`src/rtl/ex_hazard_ctrl.sv`:
```
// EX-stage hazard controller: tracks EX/MEM/WB destinations, drives the destination mux select,
// the ALU operand forwarding selects, and the load-use stall.
// Latency: stage registers advance every cycle; fwd_* and stall are combinational from flops and ID fields.
// Backpressure: a load-use stall holds PC and IF/ID for one cycle while a bubble enters EX; no stage ever holds.
//
// Ports:
//   clk, rst                                   rising-edge clock, asynchronous active-high reset
//   id_valid, id_rs, id_rt, id_rd              ID instruction and its register fields
//   id_reg_dst, id_reg_write, id_mem_read      ID control bits (rt/rd select, regfile write, load)
//   flush                                      kill the ID instruction (taken branch/jump)
//   ex_dst_sel, ex_wreg                        registered EX destination select and resolved destination
//   fwd_a, fwd_b                               operand sources: 00 regfile, 10 EX/MEM, 01 MEM/WB
//   stall                                      hold PC and IF/ID this cycle
module ex_hazard_ctrl #(
    parameter int REG_W = 5
) (
    input  logic             clk,
    input  logic             rst,
    input  logic             id_valid,
    input  logic [REG_W-1:0] id_rs,
    input  logic [REG_W-1:0] id_rt,
    input  logic [REG_W-1:0] id_rd,
    input  logic             id_reg_dst,
    input  logic             id_reg_write,
    input  logic             id_mem_read,
    input  logic             flush,
    output logic             ex_dst_sel,
    output logic [REG_W-1:0] ex_wreg,
    output logic [1:0]       fwd_a,
    output logic [1:0]       fwd_b,
    output logic             stall
);

    // EX stage state (ex_dst_sel and ex_wreg are the output flops themselves)
    logic             ex_valid;
    logic             ex_reg_write;
    logic             ex_mem_read;
    logic [REG_W-1:0] ex_rs;
    logic [REG_W-1:0] ex_rt;

    // MEM and WB stage state
    logic [REG_W-1:0] mem_wreg;
    logic             mem_reg_write;
    logic [REG_W-1:0] wb_wreg;
    logic             wb_reg_write;

    logic             bubble;

    // Load-use check is conservative: rt is compared even if the ID instruction never reads it.
    // A flush kills the dependent instruction anyway, so it suppresses the stall.
    always_comb begin
        stall = id_valid & ~flush & ex_valid & ex_mem_read & (ex_wreg != '0) &
                ((ex_wreg == id_rs) | (ex_wreg == id_rt));
    end

    assign bubble = stall | flush | ~id_valid;

    always_ff @(posedge clk or posedge rst) begin
        if (rst) begin
            ex_valid     <= 1'b0;
            ex_reg_write <= 1'b0;
            ex_mem_read  <= 1'b0;
            ex_rs        <= '0;
            ex_rt        <= '0;
            ex_wreg      <= '0;
            ex_dst_sel   <= 1'b0;
        end else if (bubble) begin
            ex_valid     <= 1'b0;
            ex_reg_write <= 1'b0;
            ex_mem_read  <= 1'b0;
            ex_rs        <= '0;
            ex_rt        <= '0;
            ex_wreg      <= '0;
            ex_dst_sel   <= 1'b0;
        end else begin
            ex_valid     <= 1'b1;
            ex_reg_write <= id_reg_write;
            ex_mem_read  <= id_mem_read;
            ex_rs        <= id_rs;
            ex_rt        <= id_rt;
            // Resolve the destination now, matching what the EX rt/rd mux will select.
            ex_wreg      <= id_reg_dst ? id_rd : id_rt;
            ex_dst_sel   <= id_reg_dst;
        end
    end

    always_ff @(posedge clk or posedge rst) begin
        if (rst) begin
            mem_wreg      <= '0;
            mem_reg_write <= 1'b0;
            wb_wreg       <= '0;
            wb_reg_write  <= 1'b0;
        end else begin
            mem_wreg      <= ex_wreg;
            mem_reg_write <= ex_reg_write & ex_valid;
            wb_wreg       <= mem_wreg;
            wb_reg_write  <= mem_reg_write;
        end
    end

    // Forwarding: EX/MEM (newest value) wins over MEM/WB; register 0 never forwards.
    always_comb begin
        fwd_a = 2'b00;
        fwd_b = 2'b00;
        if (ex_valid) begin
            if (mem_reg_write && (mem_wreg != '0) && (mem_wreg == ex_rs))
                fwd_a = 2'b10;
            else if (wb_reg_write && (wb_wreg != '0) && (wb_wreg == ex_rs))
                fwd_a = 2'b01;

            if (mem_reg_write && (mem_wreg != '0) && (mem_wreg == ex_rt))
                fwd_b = 2'b10;
            else if (wb_reg_write && (wb_wreg != '0) && (wb_wreg == ex_rt))
                fwd_b = 2'b01;
        end
    end

endmodule

```
`config.mk`:
```
export PLATFORM = ihp-sg13g2
export DESIGN_NAME = ex_hazard_ctrl
export DESIGN_NICKNAME = d
export VERILOG_FILES = /design/src/rtl/ex_hazard_ctrl.sv
export SDC_FILE = /design/constraint.sdc
export NUM_CORES = 1
export LEC_CHECK = 0
export ABC_AREA = 0
export BUFFER_PORTS_ARGS = -buffer_cell sg13g2_buf_2
export CORE_MARGIN = 22
export CORE_UTILIZATION = 30
export DETAILED_ROUTE_END_ITERATION = 10
export SLEW_MARGIN = 10
export SYNTH_ARGS = -nofsm -noshare
export SYNTH_HDL_FRONTEND = slang
export SYNTH_SLANG_ARGS = --single-unit
```
`constraint.sdc`:
```
create_clock -name clk -period 2.9 [get_ports clk]
set_input_delay 0.435 -clock clk [delete_from_list [all_inputs] [get_ports clk]]
set_output_delay 0.435 -clock clk [all_outputs]
set_load 0.005 [all_outputs]
```
# ---- After elaboration in Yosys (flattened, before gate mapping)
# Cells that the tools add are included.
dict set report word_totals {
  ff_bits 31
  inputBits 22
  output_inout_bits 11
  elab_cells 51
}
dict set report classes {
  n_eq_ne 6
  muxes 14
  bitwise 11
  reduce_logical 9
}
# op count
set op_table {}
lappend op_table {{== test 5 bit} 6}
lappend op_table {{2-to-1 mux 5 bit} 4}
lappend op_table {{nonzero test 5 bit} 3}
lappend op_table {{2-to-1 mux 2 bit} 4}
lappend op_table {{bitwise AND 1 bit} 6}
lappend op_table {{logical AND 1 bit} 6}
lappend op_table {{2-to-1 mux 1 bit} 6}
lappend op_table {{bitwise OR 1 bit} 3}
lappend op_table {{inverter 1 bit} 2}

# ---- Logic depth before layout (Yosys ltp)
# Gate-level depths: netlist of the first run.
dict set report logic_depth {
  word_depth 9
  ltp_mapped 7
  ltp_nobuf 5
}

# ---- Worst setup path before layout of the first run
# Ideal clock, no wire load.
dict set report synth_path {
  path_type {input to output}
  start {input id_rs[3]}
  end {output stall}
  arrival_ns 0.792
  t_required_ns 2.465
  setup_slack_ns 1.673
  path_stages 4
  n_path_buf 0
  cell_sequence {xor2_1 nor3_2 a22oi_1 nor2_1}
}
dict set report synth_via {
  elab_chain_cells 3
}
# item line_no
set synth_rtl {}
lappend synth_rtl {{start: declaration} 20} ;# input logic [REG_W-1:0] id_rs,
lappend synth_rtl {{== test 5 bit} 53} ;# ((ex_wreg == id_rs) | (ex_wreg == id_rt));
lappend synth_rtl {{bitwise OR 1 bit} 53}
lappend synth_rtl {{bitwise AND 1 bit} 52} ;# stall = id_valid & ~flush & ex_valid & ex_mem_read & (ex_wreg != '0) &
lappend synth_rtl {{end: declaration} 31} ;# output logic stall
# Every way passes these cells.

# ---- Final worst setup path of the first run
dict set report layout_path {
  start {register mem_wreg[1]}
  end {output fwd_a[0]}
}
dict set report layout_via {
  elab_chain_cells 5
  elab_cells_between_ends 6
  cone_classes {eq/ne (1); mux (2); reduce/logical (3)}
}
# item line_no
set layout_rtl {}
lappend layout_rtl {{start: declaration} 42} ;# logic [REG_W-1:0] mem_wreg;
lappend layout_rtl {{start signal: assignment} 94} ;# mem_wreg <= ex_wreg;
lappend layout_rtl {{nonzero test 5 bit} 106} ;# if (mem_reg_write && (mem_wreg != '0) && (mem_wreg == ex_rs))
lappend layout_rtl {{logical AND 1 bit} 106}
lappend layout_rtl {{logical AND 1 bit *} 106}
lappend layout_rtl {{2-to-1 mux 2 bit *} 106}
lappend layout_rtl {{2-to-1 mux 2 bit *} 105} ;# if (ex_valid) begin
lappend layout_rtl {{end: declaration} 29} ;# output logic [1:0] fwd_a,
# Mark *: on every way between the ends. The rest lies on a longest branch, timed or not.

==> results of run 1 <==
## cell type report
class,count,area (µm²),share of cell area [%]
clock buffer,9,131,4.29
clock inverter,1,5.44,0.179
inverter,15,83.5,2.74
multi-input combinational,85,974,32.0
sequential,31,1520,49.9
timing repair buffer,38,334,11.0
## worst max path at each step
stage                     cells past startpoint       end
after floorplan                               4     stall
after global placement                        6     stall
after detailed placement                      7  ex_rt[1]
after CTS                                     5  fwd_a[0]
after global routing                          5  fwd_a[0]
final                                         5  fwd_a[0]
## state kept, by name (all words and copies together) (netlist names)
| signal | flops |
|---|---|
| mem_wreg | 5 |
| mem_reg_write | 1 |
| wb_wreg | 5 |
| wb_reg_write | 1 |
| ex_rs | 5 |
| ex_rt | 5 |
| ex_dst_sel | 1 |
| ex_reg_write | 1 |
| ex_valid | 1 |
| ex_mem_read | 1 |
| ex_wreg | 5 |
## cells by family after synthesis
group           after synthesis
flops                        31
simple gates                 47
xor+xnor                     30
buf+inv                      17
compound gates                8
## per-stage QoR
stage | power, mW | worst slack, ns | hold WS, ns | area, µm²
final | 0.870 | 1.31 | 0.213 | 3050
after global routing | 0.902 | 1.22 | 0.225 | 3050
after CTS | 0.879 | 1.28 | 0.214 | 3050
after detailed placement | 0.672 | 1.39 | 0.199 | 2910
after global placement | 0.671 | 1.41 | 0.203 | 2910
after floorplan | 0.650 | 1.67 | 0.194 | 2640
## metal layers
metal / part of all wire, % / routed length (µm) / up-vias
Metal4: 0 / 0 / 0
Metal1: - / - / 543
Metal3: 45 / 1980 / 0
Metal5: 0 / 0 / -
Metal2: 55 / 2380 / 397
## cell usage after synthesis
| library cell | n | area share, % |
|---|---|---|
| a21oi_1 | 5 | 1.7 |
| a22oi_1 | 1 | 0.41 |
| and2_1 | 8 | 2.8 |
| buf_16 | 1 | 1.7 |
| buf_4 | 1 | 0.55 |
| dfrbpq_1 | 31 | 58 |
| inv_1 | 14 | 2.9 |
| inv_2 | 1 | 0.28 |
| nand2b_1 | 2 | 0.69 |
| nand3_1 | 3 | 1.0 |
| nand4_1 | 1 | 0.41 |
| nor2_1 | 12 | 3.3 |
| nor2_2 | 9 | 3.7 |
| nor2b_1 | 1 | 0.34 |
| nor3_2 | 2 | 1.2 |
| nor4_1 | 6 | 2.5 |
| o21ai_1 | 2 | 0.69 |
| or4_1 | 3 | 1.7 |
| xnor2_1 | 6 | 3.3 |
| xor2_1 | 24 | 13 |
## power by group through the flow
stage                     registers [mW]  clock network [mW]  logic, mW
after floorplan                    0.610                   0     0.0398
after global placement             0.613                   0     0.0583
after detailed placement           0.613                   0     0.0594
after CTS                          0.607               0.212     0.0596
after global routing               0.608               0.229     0.0648
final                              0.607               0.205     0.0586
==> results.sh, run 1 <==
export IMPL_status="complete, no violations"
export IMPL_reg2reg_depth=6
export IMPL_totalWireLength_mm=4.37
export IMPL_regToRegStartpoint="ex_wreg[3]"
export IMPL_final_cells=179
export IMPL_syn_cell_area_um2=2640
export IMPL_fin_nets=202
export IMPL_fp_dieH_um=138
export IMPL_arrival_ns=1.16
export IMPL_port_buffers=32
export IMPL_ant_nets=0
export IMPL_yosys_area_share_xor_xnor_pct=16.5
export IMPL_final_core_util_pct=35.9
export IMPL_synth_compound_area_share_pct=2.82
export IMPL_ir_worst_vdd_uv=1220
export IMPL_yosys_warnings=1
export IMPL_core_um2=8490
export IMPL_ys_ff_latch=31
export IMPL_cts_tree="built"
export IMPL_path_class="reg2out"
export IMPL_postCtsSetupBuffers=0
export IMPL_hold_violations=0
export IMPL_rsz0062_at_grt="no"
export IMPL_max_slew_margin_pct=90.9
export IMPL_clkTransAtPathRegs_ns=0.04
export IMPL_crit_fanout=4
export IMPL_synth_nets=155
export IMPL_grt_overflow_total=0
export IMPL_drt_pass1_iter_count=4
export IMPL_drive_gt1_share_pct=29.6
export IMPL_setup_viol=0
export IMPL_post_dp_hpwl_mm=3.62
export IMPL_clkPwrFrac_pct=23.5
export IMPL_grt_pass1_wl_mm=6.65
export IMPL_grtUsagemetal4_pct=0
export IMPL_synth_comb_area_leader="simple AND/OR/NAND/NOR gates"
export IMPL_crit_path_start_kind="flop"
export IMPL_worstReg2RegEnd="ex_rt[1]"
export IMPL_dp_cells=169
export IMPL_die_w_um=138
export IMPL_pwr_share_seq_pct=69.7
export IMPL_synth_yosys_seq_area_share_pct=57.6
export IMPL_final_common_cell="buf_2"
export IMPL_endpoint_kind="output port"
export IMPL_synthSimpleGateAreaFrac_pct=17.6
export IMPL_antenna_found_initial=0
export IMPL_fp_row_count=24
export IMPL_start_util_pct=31.0
export IMPL_hold_class="reg2reg"
export IMPL_p_int_mw=0.741
export IMPL_period_share_pct=54.9
export IMPL_syn_avg_cell_area_um2=19.8
export IMPL_p_per_area_nw_per_um2=286
export IMPL_drt_initial_drc_count=31
export IMPL_min_period_ns=1.59
export IMPL_cp_startpoint="mem_wreg[1]"
export IMPL_top_usage_layer="Metal2"
export IMPL_switching_share_pct=14.9
export IMPL_synth_mux_area_share_pct=0
export IMPL_track_usage_pct=3.36
export IMPL_hp_start="mem_reg_write"
export IMPL_syn2layout_area_growth_pct=15.6
export IMPL_clkSinkCount=31
export IMPL_drv_slew=0
export IMPL_clock_root_buffer="buf_4"
export IMPL_p_sw_mw=0.129
export IMPL_grt_max_degree=9
export IMPL_htreeDepth=3
export IMPL_grt_metal3_usage_pct=5.61
export IMPL_num_io_pins=33
export IMPL_grt_use_metal2_pct=8.12
export IMPL_critical_path_top_delay_family="simple AND/OR/NAND/NOR gates"
export IMPL_max_stage_delay_ns=0.22
export IMPL_grt_pass1_vias=1055
export IMPL_maxCapViolCount=0
export IMPL_max_freq_mhz=628
export IMPL_routed_via_density=5.25
export IMPL_tap_cells=0
export IMPL_syn_inst=133
export IMPL_holdPathEnd="wb_reg_write"
export IMPL_rrSetupSlack_ns=1.67
export IMPL_path_buf_inv=1
export IMPL_ctsLongestPathBuffers=2
export IMPL_worst_slew_pin_slew_ns=0.227
export IMPL_dieArea_um2=19000
export IMPL_synth_cell_types=20
export IMPL_gp_congestion=0.507
export IMPL_combPwrFrac_pct=6.7
export IMPL_setup_tns_final_ns=0
export IMPL_holdBufCountCts=0
export IMPL_power_leakage_nw=351
export IMPL_crit_slowest_cell="or4_1"
export IMPL_drc=0
export IMPL_cts_resized=0
export IMPL_clock_latency_ns=0.21
export IMPL_final_cell_mix="buf_2 (32), dfrbpq_1 (31), xor2_1 (24)"
export IMPL_cpMostUsedCell="nor4_1"
export IMPL_wl_per_cell_um=24.4
export IMPL_num_fill_cells=563
export IMPL_num_vias=940
export IMPL_hold_depth=0
export IMPL_cts_buffers=9
export IMPL_clock_skew_ns=0.00271
export IMPL_crit_chain="or4_1 > o21ai_1 > nor4_1 > nor4_1 > buf_2"
export IMPL_drv_fanout=0
export IMPL_diodes=0
export IMPL_required_ns=2.47
No activity file was read; power rests on OpenSTA's default activity.
==> run 2, diff against run 1 <==
==> constraint.sdc (replaced) <==
create_clock -name clk -period 1.5 [get_ports clk]
set_input_delay 0.225 -clock clk [delete_from_list [all_inputs] [get_ports clk]]
set_output_delay 0.225 -clock clk [all_outputs]
set_load 0.005 [all_outputs]
==> results.sh, run 2 (synthesis gave the netlist of run 1 again) <==
export IMPL_crit_path_start_kind="flop"
export IMPL_ctsLongestPathBuffers=2
export IMPL_clkSinkCount=31
export IMPL_totalWireLength_mm=4.49
export IMPL_die_w_um=138
export IMPL_clock_latency_ns=0.21
export IMPL_clock_skew_ns=0.00252
export IMPL_num_io_pins=33
export IMPL_ir_worst_vdd_uv=2050
export IMPL_crit_fanout=4
export IMPL_arrival_ns=1.18
export IMPL_holdWs_ns=0.155
export IMPL_grt_overflow_total=0
export IMPL_drive_gt1_share_pct=30.0
export IMPL_num_vias=952
export IMPL_cts_tree="built"
export IMPL_maxCapViolCount=0
export IMPL_syn2layout_area_growth_pct=15.9
export IMPL_setup_tns_final_ns=0
export IMPL_ant_nets=0
export IMPL_diodes=0
export IMPL_final_cell_mix="buf_2 (33), dfrbpq_1 (31), xor2_1 (24)"
export IMPL_routed_via_density=5.29
export IMPL_crit_chain="or4_1 > o21ai_1 > nor4_1 > nor4_1 > buf_2"
export IMPL_worst_slack_ns=0.0958
export IMPL_rsz0062_at_grt="no"
export IMPL_setup_viol=0
export IMPL_core_um2=8490
export IMPL_post_dp_hpwl_mm=3.74
export IMPL_max_slew_margin_pct=91.2
export IMPL_final_common_cell="buf_2"
export IMPL_num_fill_cells=549
export IMPL_cts_buffers=9
export IMPL_min_period_ns=1.40
export IMPL_power_leakage_nw=353
export IMPL_max_freq_mhz=712
export IMPL_drv_slew=0
export IMPL_fin_nets=203
export IMPL_wl_per_cell_um=24.9
export IMPL_dieArea_um2=19000
export IMPL_worst_slew_pin_slew_ns=0.221
export IMPL_endpoint_kind="output port"
export IMPL_drc=0
export IMPL_hold_violations=0
export IMPL_period_share_pct=93.6
export IMPL_drt_initial_drc_count=40
export IMPL_gp_congestion=0.516
export IMPL_pre_cts_slack_ns=0.227
export IMPL_track_usage_pct=3.44
export IMPL_path_class="reg2out"
export IMPL_postCtsSetupBuffers=0
export IMPL_fp_dieH_um=138
export IMPL_required_ns=1.27
export IMPL_cpMostUsedCell="nor4_1"
export IMPL_grt_pass1_vias=1002
export IMPL_cts_resized=0
export IMPL_hold_class="in2reg"
export IMPL_max_stage_delay_ns=0.23
export IMPL_fin_area_um2=3060
export IMPL_tap_cells=0
export IMPL_crit_slowest_cell="or4_1"
export IMPL_start_util_pct=31.0
export IMPL_drv_fanout=0
export IMPL_clock_root_buffer="buf_4"
export IMPL_status="complete, no violations"
export IMPL_grt_pass1_wl_mm=6.65
export IMPL_grt_max_degree=9
export IMPL_fp_row_count=24
export IMPL_antenna_found_initial=0
export IMPL_clkTransAtPathRegs_ns=0.04
export IMPL_p_per_area_nw_per_um2=552
export IMPL_drt_pass1_iter_count=2
export IMPL_port_buffers=32
export IMPL_htreeDepth=3
export IMPL_post_dp_cell_area_um2=2920
export IMPL_holdBufCountCts=0
-- run 2: cell types whose count changed in the layout (fill, tap and decap cells not counted) --
| cell | change |
|---|---|
| buf_2 | +1 |
-- run 2: per-stage QoR --
step	utilization (%)	instances	total power, mW
after floorplan	-	133	1.26
after global placement	34.4	170	1.30
after detailed placement	34.4	170	1.30
after CTS	36.0	180	1.70
after global routing	36.0	180	1.74
final	36.0	180	1.69
-- run 2: per-layer routing --
layer | vias to the layer above | GRT usage [%] | wire length (µm)
Metal5 | - | 0 | 0
Metal4 | 0 | 0 | 0
Metal3 | 0 | 5.00 | 1930
Metal2 | 402 | 9.31 | 2560
Metal1 | 550 | - | -
-- run 2: power by group --
group	total [mW]	internal (mW)	switching (mW)
logic	0.114	0.0582	0.0558
registers	1.17	1.15	0.0203
clock network	0.398	0.220	0.178
total	1.69	1.43	0.254
-- run 2: worst paths after layout --
| path | slack (ns) | end | cells after the start | from |
|---|---|---|---|---|
| worst max-delay path | 0.1 | fwd_a[0] | 5 | mem_wreg[2] |
| worst min-delay path | 0.16 | ex_mem_read | 3 | id_mem_read |
| worst max register to register | 0.27 | ex_wreg[2] | 7 | ex_wreg[3] |
| worst min register to register | 0.21 | wb_reg_write | 0 | mem_reg_write |
| max in group asynchronous | 0.91 | wb_wreg[0] | 3 | rst |
| min in group asynchronous | 0.30 | ex_rs[3] | 2 | rst |
-- run 2: critical path: cells and delay by family (launching register included) --
family	cells	cell delay (ns)
buf+inv	1	0.12
compound gates	1	0.13
simple gates	3	0.50
flops	1	0.22
-- run 2: final cells by class --
cell class                      count  area (µm²)  share of cell area [%]
Multi-Input combinational cell     85         974                    31.9
Clock inverter                      1        5.44                   0.178
Inverter                           15        83.5                    2.73
Clock buffer                        9         131                    4.28
Timing Repair Buffer               39         343                    11.2
Sequential cell                    31        1520                    49.7
==> run 3, diff against run 2 <==
==> constraint.sdc (replaced) <==
create_clock -name clk -period 1.3 [get_ports clk]
set_input_delay 0.195 -clock clk [delete_from_list [all_inputs] [get_ports clk]]
set_output_delay 0.195 -clock clk [all_outputs]
set_load 0.005 [all_outputs]
==> results.sh, run 3 (synthesis gave the netlist of run 1 again) <==
export IMPL_status="finished, violations left"
export IMPL_violations="negative setup slack"
export IMPL_p_per_area_nw_per_um2=620
export IMPL_min_period_ns=1.32
export IMPL_top_usage_layer="Metal2"
export IMPL_diodes=0
export IMPL_holdBufCountCts=0
export IMPL_ir_worst_vdd_uv=2020
export IMPL_antenna_found_initial=0
export IMPL_totalWireLength_mm=4.48
export IMPL_holdPathEnd="ex_reg_write"
export IMPL_fin_nets=209
export IMPL_cts_buffers=9
export IMPL_drive_gt1_share_pct=36.0
export IMPL_holdWs_ns=0.124
export IMPL_track_usage_pct=3.43
export IMPL_num_io_pins=33
export IMPL_final_cell_mix="buf_2 (34), xor2_1 (24), dfrbpq_1 (23)"
export IMPL_die_w_um=138
export IMPL_setup_viol=2
export IMPL_fp_dieH_um=138
export IMPL_path_class="reg2out"
export IMPL_arrival_ns=1.13
export IMPL_max_freq_mhz=757
export IMPL_power_leakage_nw=346
export IMPL_grt_pass1_wl_mm=6.78
export IMPL_required_ns=1.11
export IMPL_syn2layout_area_growth_pct=19.8
export IMPL_post_dp_hpwl_mm=3.62
export IMPL_grt_use_metal2_pct=9.07
export IMPL_worst_slew_pin_slew_ns=0.220
export IMPL_drt_initial_drc_count=19
export IMPL_regToRegStartpoint="ex_wreg[0]"
export IMPL_hold_violations=0
export IMPL_htreeDepth=3
export IMPL_path_buf_inv=2
export IMPL_crit_slowest_cell="or4_1"
export IMPL_start_util_pct=31.0
export IMPL_fp_row_count=24
export IMPL_crit_chain="or4_1 > o21ai_1 > nor4_2 > buf_1 > and2_1 > buf_2"
export IMPL_ctsLongestPathBuffers=2
export IMPL_dieArea_um2=19000
export IMPL_clock_latency_ns=0.21
export IMPL_hold_depth=3
export IMPL_num_vias=955
export IMPL_crit_path_start_kind="flop"
export IMPL_clkSinkCount=31
export IMPL_final_common_cell="buf_2"
export IMPL_critical_path_top_delay_family="simple AND/OR/NAND/NOR gates"
export IMPL_crit_fanout=4
export IMPL_drt_pass1_iter_count=2
export IMPL_worst_slack_ns=-0.0219
export IMPL_rrSetupSlack_ns=0.20
export IMPL_grt_metal3_usage_pct=5.13
export IMPL_drv_slew=0
export IMPL_maxCapViolCount=0
export IMPL_final_cells=186
export IMPL_grt_overflow_total=0
export IMPL_grt_pass1_vias=1034
export IMPL_worstReg2RegEnd="ex_wreg[0]"
export IMPL_hold_class="in2reg"
export IMPL_endpoint_kind="output port"
export IMPL_rsz0062_at_grt="yes"
export IMPL_clock_root_buffer="buf_4"
export IMPL_core_um2=8490
export IMPL_grt_max_degree=9
export IMPL_tap_cells=0
export IMPL_period_share_pct=102
export IMPL_reg2reg_depth=6
export IMPL_drc=0
export IMPL_max_stage_delay_ns=0.22
export IMPL_grtUsagemetal4_pct=0
export IMPL_max_slew_margin_pct=91.2
export IMPL_drv_fanout=0
export IMPL_cts_tree="built"
export IMPL_gp_congestion=0.515
export IMPL_ant_nets=0
export IMPL_clkTransAtPathRegs_ns=0.04
export IMPL_port_buffers=32
export IMPL_wl_per_cell_um=24.1
export IMPL_dp_cells=171
export IMPL_routed_via_density=5.13
export IMPL_hp_start="id_reg_write"
export IMPL_clock_skew_ns=0.00653
==> run 3: cell types whose count changed in the layout (fill, tap and decap cells not counted), sizes merged <==
cell  delta
buf      +6
==> run 3: where the power goes <==
part	total (mW)	switching, mW	internal [mW]
combinational	0.140	0.0705	0.0693
sequential	1.36	0.0213	1.33
clock	0.464	0.209	0.255
==> run 3: stage by stage <==
step / setup slack [ns] / total power, mW / util (%) / area [µm²] / TNS, ns
global route: -0.112 / 2.02 / 37.2 / 3160 / -0.423
global placement: 0.179 / 1.50 / 34.5 / 2930 / 0
floorplan: 0.334 / 1.45 / - / 2640 / 0
finish: -0.0219 / 1.96 / 37.2 / 3160 / -0.0414
CTS: -0.0622 / 1.98 / 37.0 / 3140 / -0.201
detailed placement: 0.145 / 1.50 / 34.5 / 2930 / 0
==> run 3: timing repair <==
action,CTS,global route
pin swaps,7,6
resized for setup,10,3
setup buffers,5,0
endpoints found under the setup margin,3,4
==> run 3: worst max path at each step <==
stage                            from         end  slack, ns  depth (start not counted)
after floorplan            ex_wreg[3]  ex_dst_sel       0.33                          7
after global placement    mem_wreg[1]    fwd_a[0]       0.18                          5
after detailed placement  mem_wreg[1]    fwd_b[0]       0.14                          5
after CTS                 mem_wreg[1]    fwd_b[0]      -0.06                          5
after global routing      mem_wreg[1]    fwd_b[1]      -0.11                          6
final                     mem_wreg[1]    fwd_b[1]      -0.02                          6
==> run 3: per-layer routing <==
metal   up-vias  routed length [µm]
Metal3        0                1940
Metal4        0                   0
Metal2      400                2550
Metal1      555                   -
Metal5        -                   0
==> run 3: final cells by class <==
type,count,area [µm²]
sequential,31,1530
fill,545,5330
timing repair buffer,45,388
clock buffer,9,131
clock inverter,1,5.44
multi-input combinational,85,1020
inverter,15,83.5
==> run 3: tightest hold or removal path, cell delays in order <==
cell and delay [ns]:
buf_2 0.06, inv_1 0.03, nor2_1 0.03
